**src/rtl/mem_port_arbiter_if.sv**
```systemverilog
// mem_port_arbiter_if: fetch, data and memory-macro signals of the shared memory port
//   master: core-and-memory side (drives requests and mem_rdata, receives ready/rdata and strobes)
//   slave : arbiter side (receives requests and mem_rdata, drives ready/rdata and strobes)
//   i_*   : instruction-fetch requester (req/addr in, ready/rdata out)
//   d_*   : data load/store requester (req/we/addr/wdata in, ready/rdata out)
//   mem_* : single-port synchronous word memory (en/we/addr/wdata out, rdata in)
interface mem_port_arbiter_if #(
   parameter int ADDR_W = 10
);
   logic              i_req;
   logic [31:0]       i_addr;
   logic              i_ready;
   logic [31:0]       i_rdata;
   logic              d_req;
   logic              d_we;
   logic [31:0]       d_addr;
   logic [31:0]       d_wdata;
   logic              d_ready;
   logic [31:0]       d_rdata;
   logic              mem_en;
   logic              mem_we;
   logic [ADDR_W-1:0] mem_addr;
   logic [31:0]       mem_wdata;
   logic [31:0]       mem_rdata;
   modport slave (
      input  i_req, i_addr, d_req, d_we, d_addr, d_wdata, mem_rdata,
      output i_ready, i_rdata, d_ready, d_rdata, mem_en, mem_we, mem_addr, mem_wdata
   );
   modport master (
      output i_req, i_addr, d_req, d_we, d_addr, d_wdata, mem_rdata,
      input  i_ready, i_rdata, d_ready, d_rdata, mem_en, mem_we, mem_addr, mem_wdata
   );
endinterface

```
**src/rtl/mem_port_arbiter.sv**
```systemverilog
// mem_port_arbiter: round-robin sharing of one fixed-latency single-port word memory between fetch and data
//   clk   : clock, all state changes on the rising edge
//   rst   : asynchronous active-low reset
//   bus   : mem_port_arbiter_if.slave, fetch/data request ports and memory macro port
//   busy  : high whenever an access is in flight (state != IDLE)
//   owner : requester of the current/last access, 0 = fetch, 1 = data
module mem_port_arbiter #(
   parameter int MEM_LATENCY = 1,
   parameter int ADDR_W      = 10
) (
   input  logic              clk,
   input  logic              rst,
   mem_port_arbiter_if.slave bus,
   output logic              busy,
   output logic              owner
);
   typedef enum logic [1:0] {IDLE, BUSY, RESP} state_t;
   state_t            r_state;
   logic [7:0]        r_cnt;
   logic              r_owner;
   logic              r_mem_en;
   logic              r_mem_we;
   logic [ADDR_W-1:0] r_mem_addr;
   logic [31:0]       r_mem_wdata;
   logic              r_i_ready;
   logic              r_d_ready;
   logic [31:0]       r_i_rdata;
   logic [31:0]       r_d_rdata;
   logic              w_req;
   logic              w_gnt_d;
   logic              w_unused;
   assign w_req    = bus.i_req | bus.d_req;
   // on a tie the grant goes to whoever did not own the last access
   assign w_gnt_d  = bus.d_req & (~bus.i_req | ~r_owner);
   assign w_unused = &{1'b0, bus.i_addr[31:ADDR_W+2], bus.i_addr[1:0],
                       bus.d_addr[31:ADDR_W+2], bus.d_addr[1:0]};
   always_ff @(posedge clk or negedge rst) begin
      if (!rst) begin
         r_state     <= IDLE;
         r_cnt       <= 8'd0;
         r_owner     <= 1'b1;
         r_mem_en    <= 1'b0;
         r_mem_we    <= 1'b0;
         r_mem_addr  <= '0;
         r_mem_wdata <= 32'd0;
         r_i_ready   <= 1'b0;
         r_d_ready   <= 1'b0;
         r_i_rdata   <= 32'd0;
         r_d_rdata   <= 32'd0;
      end else begin
         case (r_state)
            IDLE: if (w_req) begin
               r_owner     <= w_gnt_d;
               r_mem_addr  <= w_gnt_d ? bus.d_addr[ADDR_W+1:2] : bus.i_addr[ADDR_W+1:2];
               r_mem_we    <= w_gnt_d & bus.d_we;
               r_mem_wdata <= bus.d_wdata;
               r_mem_en    <= 1'b1;
               r_cnt       <= 8'(MEM_LATENCY);
               r_state     <= BUSY;
            end
            BUSY: begin
               r_mem_en <= 1'b0;
               r_mem_we <= 1'b0;
               // counting down to zero places the capture edge at the end of the
               // cycle MEM_LATENCY after the strobe, when the macro drives rdata
               if (r_cnt == 8'd0) begin
                  if (r_owner) r_d_rdata <= bus.mem_rdata;
                  else         r_i_rdata <= bus.mem_rdata;
                  r_i_ready <= ~r_owner;
                  r_d_ready <= r_owner;
                  r_state   <= RESP;
               end else begin
                  r_cnt <= r_cnt - 8'd1;
               end
            end
            default: begin
               r_i_ready <= 1'b0;
               r_d_ready <= 1'b0;
               r_state   <= IDLE;
            end
         endcase
      end
   end
   assign bus.mem_en    = r_mem_en;
   assign bus.mem_we    = r_mem_we;
   assign bus.mem_addr  = r_mem_addr;
   assign bus.mem_wdata = r_mem_wdata;
   assign bus.i_ready   = r_i_ready;
   assign bus.d_ready   = r_d_ready;
   assign bus.i_rdata   = r_i_rdata;
   assign bus.d_rdata   = r_d_rdata;
   assign busy          = r_state != IDLE;
   assign owner         = r_owner;
endmodule

```
**src/flat_wrapper.sv**
```systemverilog
// flat-port wrapper written by rule: the top's interface ports become plain ports
module mem_port_arbiter_flat 
#(
   parameter int MEM_LATENCY = 1,
   parameter int ADDR_W      = 10
)
  (clk, rst, busy, owner, bus_i_req, bus_i_addr, bus_d_req, bus_d_we, bus_d_addr, bus_d_wdata, bus_mem_rdata, bus_i_ready, bus_i_rdata, bus_d_ready, bus_d_rdata, bus_mem_en, bus_mem_we, bus_mem_addr, bus_mem_wdata);
  mem_port_arbiter_if #(.ADDR_W(ADDR_W)) bus_i ();
  input  logic clk;
  input  logic rst;
  output logic busy;
  output logic owner;
  input wire logic [$bits(bus_i.i_req)-1:0] bus_i_req;
  input wire logic [$bits(bus_i.i_addr)-1:0] bus_i_addr;
  input wire logic [$bits(bus_i.d_req)-1:0] bus_d_req;
  input wire logic [$bits(bus_i.d_we)-1:0] bus_d_we;
  input wire logic [$bits(bus_i.d_addr)-1:0] bus_d_addr;
  input wire logic [$bits(bus_i.d_wdata)-1:0] bus_d_wdata;
  input wire logic [$bits(bus_i.mem_rdata)-1:0] bus_mem_rdata;
  output wire logic [$bits(bus_i.i_ready)-1:0] bus_i_ready;
  output wire logic [$bits(bus_i.i_rdata)-1:0] bus_i_rdata;
  output wire logic [$bits(bus_i.d_ready)-1:0] bus_d_ready;
  output wire logic [$bits(bus_i.d_rdata)-1:0] bus_d_rdata;
  output wire logic [$bits(bus_i.mem_en)-1:0] bus_mem_en;
  output wire logic [$bits(bus_i.mem_we)-1:0] bus_mem_we;
  output wire logic [$bits(bus_i.mem_addr)-1:0] bus_mem_addr;
  output wire logic [$bits(bus_i.mem_wdata)-1:0] bus_mem_wdata;
  assign bus_i.i_req = bus_i_req;
  assign bus_i.i_addr = bus_i_addr;
  assign bus_i.d_req = bus_d_req;
  assign bus_i.d_we = bus_d_we;
  assign bus_i.d_addr = bus_d_addr;
  assign bus_i.d_wdata = bus_d_wdata;
  assign bus_i.mem_rdata = bus_mem_rdata;
  assign bus_i_ready = bus_i.i_ready;
  assign bus_i_rdata = bus_i.i_rdata;
  assign bus_d_ready = bus_i.d_ready;
  assign bus_d_rdata = bus_i.d_rdata;
  assign bus_mem_en = bus_i.mem_en;
  assign bus_mem_we = bus_i.mem_we;
  assign bus_mem_addr = bus_i.mem_addr;
  assign bus_mem_wdata = bus_i.mem_wdata;
  mem_port_arbiter #(.MEM_LATENCY(MEM_LATENCY), .ADDR_W(ADDR_W)) u_core (.clk(clk), .rst(rst), .bus(bus_i), .busy(busy), .owner(owner));
endmodule
```
**config.mk**
```make
export PLATFORM = ihp-sg13g2
export DESIGN_NAME = mem_port_arbiter_flat
export DESIGN_NICKNAME = d
export VERILOG_FILES = /design/src/rtl/mem_port_arbiter_if.sv /design/src/rtl/mem_port_arbiter.sv /design/src/flat_wrapper.sv
export SDC_FILE = /design/constraint.sdc
export NUM_CORES = 1
export LEC_CHECK = 0
export CAP_MARGIN = 20
export CORE_MARGIN = 17
export CORE_UTILIZATION = 30
export CTS_CLUSTER_DIAMETER = 80
export DETAILED_ROUTE_END_ITERATION = 8
export DONT_BUFFER_PORTS = 1
export GPL_ROUTABILITY_DRIVEN = 0
export HOLD_SLACK_MARGIN = 0.06
export PLACE_DENSITY_LB_ADDON = 0.1
export REMOVE_ABC_BUFFERS = 1
export SLEW_MARGIN = 30
export SYNTH_ARGS = -nofsm -noshare
export SYNTH_HDL_FRONTEND = slang
export SYNTH_SLANG_ARGS = --single-unit
```
**constraint.sdc**
```tcl
create_clock -name clk -period 1.2 [get_ports clk]
set_clock_uncertainty 0.1 [all_clocks]
set_input_delay 0.24 -clock clk [delete_from_list [all_inputs] [get_ports clk]]
set_output_delay 0.24 -clock clk [all_outputs]
set_load 0.03 [all_outputs]
```
==> qor.txt, run 1 <==
Hold slack: 0.0758 ns
Synthesis Warnings: 1
Die width: 206 um
Max-fanout violation count: 6
First-pass GRT wire length: 26900 um
Max stage delay cell, worst path: dfrbpq_1
Total grt overflow: 0
Maxcap violations: 0
Antenna Cells: 0
Setup violations, final: 0
Final Max Slew Viols: 0
Via/cell ratio: 6.03
Synth unique cells: 25
Crit. End Element: register
Critical Path Source Type: register
Final worst-path cycle share: 98.6%
Reg clk slew, reported paths: 0.02 ns
DP HPWL: 12800 um
Share of layout cells above drive strength 1: 16.1%
Post-synthesis register bit count: 121
Starting Density: 30.5%
CTS tree: done
Pin count of the biggest net entering global routing: 122
Initial antenna violation count: 0
Number of buffers created by CTS: 49
LEAKAGE: 1180 nW
1st-pass router iterations: 4
Tapcell Cnt: 0
VDD IR-drop max: 9820 uV
Critical path class: register to register
Fin nets: 624
DRT iter0 DRCs: 87
Number of placement rows: 45
CP peak stage delay: 0.18 ns
Cell Pwr Density: 914 nW/um2
Worst slew pin tran: 0.637 ns
Via count: 2989
DRT Wirelength: 18800 um
Critical Path Fanout Max: 7
CP required: 1.34 ns
Port Buffer Count: 0
Cell family with most CP delay: simple AND/OR/NAND/NOR gates
Hold crit path type: primary input to register
Core area: 29100 um2
Status: complete, but fails checks
Synth Flop Type: dfrbpq_1
Final setup margin: 0.0171 ns
Final hold vios: 0
ANT nets after route: 0
Crit-path cells: buf_1, nor2b_2, nand4_1, buf_8, buf_16, mux2_1
Mean post-synth cell area: 28.0 um2
Clk root buf: buf_8
Clock latency at the later pin of the worst-skew pair: 0.36 ns
Commonest non-fill, non-tap cell in the layout: dfrbpq_1
Clock period minus worst slack: 1.18 ns
Cell Area, Synth: 8890 um2
Post-synthesis instance total: 317
Post-route DRC violation count: 0
Most frequent cells in the layout: dfrbpq_1 (121), mux2_1 (119), dlygate4sd3_1 (92), buf_8 (39), buf_16 (26)
Fmax: 845 MHz
Total GRT Usage: 5.77%
Sequential share of the synthesized area: 66.7%
Avg WL per Cell: 38.0 um
Die H: 206 um
Area Overhead vs Synth: 41.3%
Rel. slew slack: 74.6%
CTS Buffer Depth: 3
Data arrival, critical path: 1.33 ns
RSZ-0062 raised after global routing: yes
IO Count: 245
Buf/Inv on CP: 3
# fillers: 1595
Dpl ws: -0.0766 ns
H-tree depth: 5
Vias in the first global route: 3370
Violated checks: fanout limit
# clock sinks: 121
Die area: 42500 um2
## worst paths after layout
kind	from	to	slack, ns	cells past startpoint
worst max-delay path	u_core.r_state[0]	u_core.bus.i_rdata[29]	0.02	6
worst min-delay path	bus_d_req	u_core.bus.mem_we	0.08	4
worst max register to register	u_core.r_state[0]	u_core.bus.i_rdata[29]	0.02	6
worst min register to register	u_core.r_cnt[7]	u_core.r_cnt[7]	0.19	2
max in group asynchronous	rst	u_core.bus.i_ready	0.08	2
min in group asynchronous	rst	u_core.bus.i_rdata[31]	0.45	2
## per-layer routing
| layer | GRT usage [%] | vias to the layer above | wire [um] |
|---|---|---|---|
| Metal1 | - | 1579 | - |
| Metal4 | 0 | 0 | 26 |
| Metal2 | 13.4 | 1402 | 9800 |
| Metal5 | 0 | - | 0 |
| Metal3 | 9.98 | 8 | 9000 |
## final cells by class
cell class                      instances  area [um2]  share of cell area (%)
Sequential cell                       121        5930                    47.2
Timing Repair Buffer                  139        2360                    18.8
Clock inverter                          7        38.1                   0.304
Multi-Input combinational cell        175        2690                    21.5
Inverter                                5        29.0                   0.231
Clock buffer                           49        1500                    12.0
## kinds of logic (layout without fill, tap and decap cells)
| family | Yosys count | in the layout | synth area share, % |
|---|---|---|---|
| buf+inv | 21 | 200 | 3.04 |
| compound gates | 15 | 15 | 1.69 |
| simple gates | 41 | 41 | 4.27 |
| flops | 121 | 121 | 66.7 |
| mux | 119 | 119 | 24.3 |
## where the power goes
| part | switching (W) | internal (W) | total [W] |
|---|---|---|---|
| registers | 0.000154 | 0.00548 | 0.00563 |
| logic | 0.000111 | 0.000241 | 0.000352 |
| clock network | 0.00153 | 0.00396 | 0.00549 |
| total | 0.00179 | 0.00968 | 0.0115 |
## metrics by stage
step           instance area, um2  std cells  TNS (ns)  power (W)  utilization (%)
6_report                    12600        496         0     0.0115             43.1
5_1_grt                     12600        496     -1.65     0.0118             43.1
4_1_cts                     12100        483         0     0.0115             41.6
3_5_place_dp                 9140        337     -1.08    0.00576             31.4
3_3_place_gp                 9140        337    -0.883    0.00576             31.4
2_1_floorplan                8640        301    -93.14    0.00572                -
## registers in the layout, indices dropped and copies added (netlist names), 2 cells and up
name and count:
u_core.bus.d_rdata 32, u_core.r_cnt 8, u_core.bus.mem_wdata 32, u_core.bus.i_rdata 32, u_core.r_state 2, u_core.bus.mem_addr 10
## worst reg2reg max path, stage delays in order (launching register included)
cell and delay (ns):
dfrbpq_1 0.18, buf_1 0.08, nor2b_2 0.16, nand4_1 0.18, buf_8 0.15, buf_16 0.10, mux2_1 0.13
## cells in the mapped netlist (2+ instances only)
cell type	count	share of area, %
and2_1	3	0.31
nor2_1	10	0.82
buf_2	4	0.41
a21o_1	3	0.43
inv_1	5	0.31
nor3_2	2	0.37
nand2_1	6	0.49
mux2_1	119	24
a22oi_1	2	0.24
buf_8	6	1.6
nand4_1	4	0.49
nand2b_1	3	0.31
nor2b_1	4	0.41
nor3_1	2	0.20
o21ai_1	7	0.71
buf_1	3	0.25
dfrbpq_1	121	67
a21oi_1	3	0.31
nand3_1	2	0.20
buf_4	3	0.49
## timing repair
item | 4_1_cts | 5_1_grt
endpoints found under the hold margin | 219 | 42
pin swaps | 0 | 4
gates resized for setup | 1 | 21
setup buffers | 3 | 6
setup endpoints to repair | 14 | 68
hold buffers | 87 | 7
No activity file was read; power rests on OpenSTA's default activity.
==> run 2, diff against run 1 <==
--- a/config.mk
+++ b/config.mk
@@ -13,6 +13,7 @@
 export DONT_BUFFER_PORTS = 1
 export GPL_ROUTABILITY_DRIVEN = 0
 export HOLD_SLACK_MARGIN = 0.06
+export MAX_ROUTING_LAYER = Metal4
 export PLACE_DENSITY_LB_ADDON = 0.1
 export REMOVE_ABC_BUFFERS = 1
 export SLEW_MARGIN = 30
==> qor.txt, run 2 (synthesized netlist as in run 1, its figures left out) <==
Hold crit path type: primary input to asynchronous set/reset pin
Area Overhead vs Synth: 39.7%
Via/cell ratio: 6.06
Fin nets: 617
Number of placement rows: 45
Data arrival, critical path: 1.34 ns
Post-route DRC violation count: 0
Violated checks: hold timing, fanout limit
Pin count of the biggest net entering global routing: 122
# clock sinks: 121
CTS tree: done
CP required: 1.34 ns
Vias in the first global route: 3402
Critical path class: register to register
DRT Wirelength: 18400 um
Antenna Cells: 0
Most frequent cells in the layout: dfrbpq_1 (121), mux2_1 (119), dlygate4sd3_1 (87), buf_8 (39), buf_16 (25)
Total GRT Usage: 7.98%
Die H: 206 um
Final hold vios: 77
DP Cell Count: 337
1st-pass router iterations: 4
Fmax: 839 MHz
Starting Density: 30.5%
CP peak stage delay: 0.18 ns
CTS Buffer Depth: 3
Via count: 2963
Critical Path Fanout Max: 7
DRT iter0 DRCs: 86
Routed Metal4 length: 21 um
Clock latency at the later pin of the worst-skew pair: 0.36 ns
VDD IR-drop max: 9860 uV
Rel. slew slack: 90.9%
ANT nets after route: 0
Cell Pwr Density: 921 nW/um2
Core area: 29100 um2
H-tree depth: 5
Status: complete, but fails checks
Reg clk slew, reported paths: 0.02 ns
Max stage delay cell, worst path: dfrbpq_1
Metal2 wire length: 9570 um
Critical Path Source Type: register
Metal3 Wirelength: 8820 um
Cell family with most CP delay: simple AND/OR/NAND/NOR gates
Avg WL per Cell: 37.6 um
Commonest non-fill, non-tap cell in the layout: dfrbpq_1
First-pass GRT wire length: 26900 um
Setup violations, final: 0
Port Buffer Count: 0
DP HPWL: 12800 um
Final Util: 42.6%
IO Count: 245
Crit-path cells: nor3_2, and2_2, nand4_1, buf_8, buf_16, mux2_1
Max-fanout violation count: 2
Die area: 42500 um2
Total grt overflow: 0
Worst slew pin tran: 0.227 ns
Maxcap violations: 0
Final Max Slew Viols: 0
Final worst-path cycle share: 99.4%
Crit. End Element: register
Tapcell Cnt: 0
Clock period minus worst slack: 1.19 ns
Number of buffers created by CTS: 49
LEAKAGE: 1180 nW
Hold slack: -0.0952 ns
Non-filler cells, final: 489
Share of layout cells above drive strength 1: 15.7%
Initial antenna violation count: 0
Buf/Inv on CP: 2
RSZ-0062 raised after global routing: yes
Die width: 206 um
Clk root buf: buf_8
[run 2: what timing repair did]
item | in CTS | in global routing
pin swaps | 0 | 2
endpoints found under the hold margin | 219 | 44
setup endpoints to repair | 14 | 68
setup buffers | 3 | 5
resized for setup | 1 | 19
hold buffers | 87 | 1
[run 2: worst register-to-register path: cells and delay by family (launching register included)]
kind / cells / stage delay [ns]
buffers and inverters: 2 / 0.25
DFF: 1 / 0.18
muxes: 1 / 0.13
and+or+nand+nor: 3 / 0.40
[run 2: report_power, final]
part / internal [W] / switching [W]
clock: 0.00396 / 0.00154
sequential: 0.00548 / 0.000154
combinational: 0.000226 / 0.0000747
[run 2: path summary, 6_finish.rpt]
kind | startpoint | endpoint | slack (ns) | cells after the start
setup / recovery | u_core.r_cnt[3] | u_core.bus.i_rdata[29] | 0.008 | 6
hold / removal | rst | u_core.bus.d_rdata[30] | -0.1 | 0
setup reg to reg | u_core.r_cnt[3] | u_core.bus.i_rdata[29] | 0.008 | 6
hold reg to reg | u_core.r_cnt[7] | u_core.r_cnt[7] | 0.19 | 2
max in group asynchronous | rst | u_core.bus.mem_wdata[28] | 0.95 | 1
min in group clk | bus_d_req | u_core.bus.mem_we | 0.08 | 4
[run 2: per-stage QoR]
step	total power [W]	cell area [um2]	setup WS [ns]	setup TNS (ns)
final	0.0114	12400	0.00762	0
after global routing	0.0118	12400	-0.0595	-1.80
after CTS	0.0115	12100	0.00651	0
after detailed placement	0.00576	9140	-0.0766	-1.08
after global placement	0.00576	9140	-0.0613	-0.883
after floorplan	0.00572	8640	-1.18	-93.14
[run 2: metal layers]
layer	global-route usage (%)	up-vias	share of wire [%]
Metal1	-	1563	-
Metal2	13.4	1396	52
Metal3	10.0	4	48
Metal4	0	0	0.11
Metal5	-	-	0
[run 2: cell type report]
cell class / count / area, um2
fill: 1606 / 16700
sequential: 121 / 5930
multi-input combinational: 175 / 2690
timing repair buffer: 132 / 2220
clock buffer: 49 / 1500
clock inverter: 7 / 38.1
inverter: 5 / 29.0
==> run 3, diff against run 2 <==
--- a/config.mk
+++ b/config.mk
@@ -15,7 +15,6 @@
 export HOLD_SLACK_MARGIN = 0.06
 export MAX_ROUTING_LAYER = Metal4
 export PLACE_DENSITY_LB_ADDON = 0.1
-export REMOVE_ABC_BUFFERS = 1
 export SLEW_MARGIN = 30
 export SYNTH_ARGS = -nofsm -noshare
 export SYNTH_HDL_FRONTEND = slang
==> qor.txt, run 3 (synthesized netlist as in run 1, its figures left out) <==
Violated checks: hold timing, fanout limit
CTS tree: done
Number of buffers created by CTS: 49
Critical path class: register to register
H-tree depth: 5
Fmax: 847 MHz
Via count: 2988
Starting Density: 30.5%
Total GRT Usage: 8.26%
Maxcap violations: 0
Total negative slack: 0 ns
Hold slack: -0.118 ns
Core area: 29100 um2
Antenna Cells: 0
Rel. slew slack: 91.9%
Final worst-path cycle share: 98.4%
Critical Path Fanout Max: 8
Die H: 206 um
Area Overhead vs Synth: 36.6%
LEAKAGE: 1190 nW
Hold crit path type: primary input to asynchronous set/reset pin
CTS Buffer Depth: 3
Final Util: 41.7%
Reg2Reg Depth: 6
Synth Net Count: 450
IO Count: 245
Worst slew pin tran: 0.204 ns
Dpl cell area: 9060 um2
ANT nets after route: 0
CP required: 1.34 ns
Total Power: 0.0114 W
RSZ-0062 raised after global routing: yes
Die width: 206 um
Clock period minus worst slack: 1.18 ns
DRT Wirelength: 18800 um
Final Max Slew Viols: 0
Initial antenna violation count: 0
Post-route DRC violation count: 0
Tapcell Cnt: 0
DRT iter0 DRCs: 87
Fin nets: 613
Setup violations, final: 0
Status: complete, but fails checks
Critical Path Source Type: register
Clk root buf: buf_8
Via/cell ratio: 6.16
Max-fanout violation count: 1
DP HPWL: 12800 um
Most frequent cells in the layout: mux2_1 (119), dfrbpq_1 (118), dlygate4sd3_1 (87), buf_8 (40), buf_1 (19)
Data arrival, critical path: 1.33 ns
1st-pass router iterations: 4
VDD IR-drop max: 7080 uV
Final hold vios: 121
Vias in the first global route: 3459
Avg WL per Cell: 38.8 um
Final Cell Area: 12100 um2
Hold buffers post-CTS: 87
Pin count of the biggest net entering global routing: 122
Clock latency at the later pin of the worst-skew pair: 0.36 ns
Port Buffer Count: 0
Cell Pwr Density: 940 nW/um2
Crit. End Element: register
Dpl ws: -0.0382 ns
Share of layout cells above drive strength 1: 16.5%
Final setup margin: 0.0197 ns
Number of placement rows: 45
First-pass GRT wire length: 27700 um
# clock sinks: 121
Reg clk slew, reported paths: 0.02 ns
Commonest non-fill, non-tap cell in the layout: mux2_1
Die area: 42500 um2
Total grt overflow: 0
-- run 3: changes by cell type in the layout (fill, tap and decap cells not counted), moves of 2 or more --
cell	delta
buf_4	+4
buf_2	+2
dfrbpq_1	-3
dfrbpq_2	+3
buf_1	-3
buf_16	-8
nor2_1	-2
nor2_2	+2
-- run 3: final timing paths --
path / start / to / slack, ns
max: u_core.r_cnt[3] / u_core.bus.d_rdata[27] / 0.02
max in group asynchronous: rst / u_core.r_state[1] / 1.00
min: rst / u_core.bus.d_rdata[2] / -0.12
max reg2reg: u_core.r_cnt[3] / u_core.bus.d_rdata[27] / 0.02
min reg2reg: u_core.r_cnt[7] / u_core.r_cnt[7] / 0.20
min in group clk: bus_d_req / u_core.bus.mem_we / 0.09
-- run 3: area by class of cell --
type / count / area, um2
Clock buffer: 49 / 1500
Fill cell: 1650 / 17000
Sequential cell: 121 / 5930
Multi-Input combinational cell: 175 / 2700
Clock inverter: 7 / 38.1
Inverter: 5 / 32.7
Timing Repair Buffer: 128 / 1940
-- run 3: per-stage QoR --
| step | instances | hold WS [ns] |
|---|---|---|
| after floorplan | 317 | 0.169 |
| after global placement | 337 | 0.187 |
| after detailed placement | 337 | 0.190 |
| after CTS | 481 | -0.110 |
| after global routing | 485 | -0.105 |
| final | 485 | -0.118 |
-- run 3: worst max-delay path, cell delays in order (launching register included) --
cell and delay [ns]:
dfrbpq_2 0.19, nor3_2 0.10, and2_1 0.13, nand4_1 0.14
buf_4 0.16, buf_8 0.11, mux2_1 0.14
-- run 3: timing repair --
| item | 4_1_cts | 5_1_grt |
|---|---|---|
| pin swaps | 2 | 3 |
| gates resized for setup | 5 | 11 |
| endpoints found under the hold margin | 229 | 60 |
| setup buffers | 1 | 4 |
| endpoints found under the setup margin | 17 | 65 |
-- run 3: power breakdown --
| part | switching, W | total (W) | internal, W |
|---|---|---|---|
| combinational | 0.0000574 | 0.000277 | 0.000220 |
| clock | 0.00155 | 0.00551 | 0.00396 |
| sequential | 0.000155 | 0.00563 | 0.00548 |
-- run 3: per-layer routing --
layer,wire [um],global-route usage [%],part of all wire [%]
Metal5,0,-,0
Metal4,0,0,0
Metal3,8080,9.53,43
Metal2,10700,14.9,57
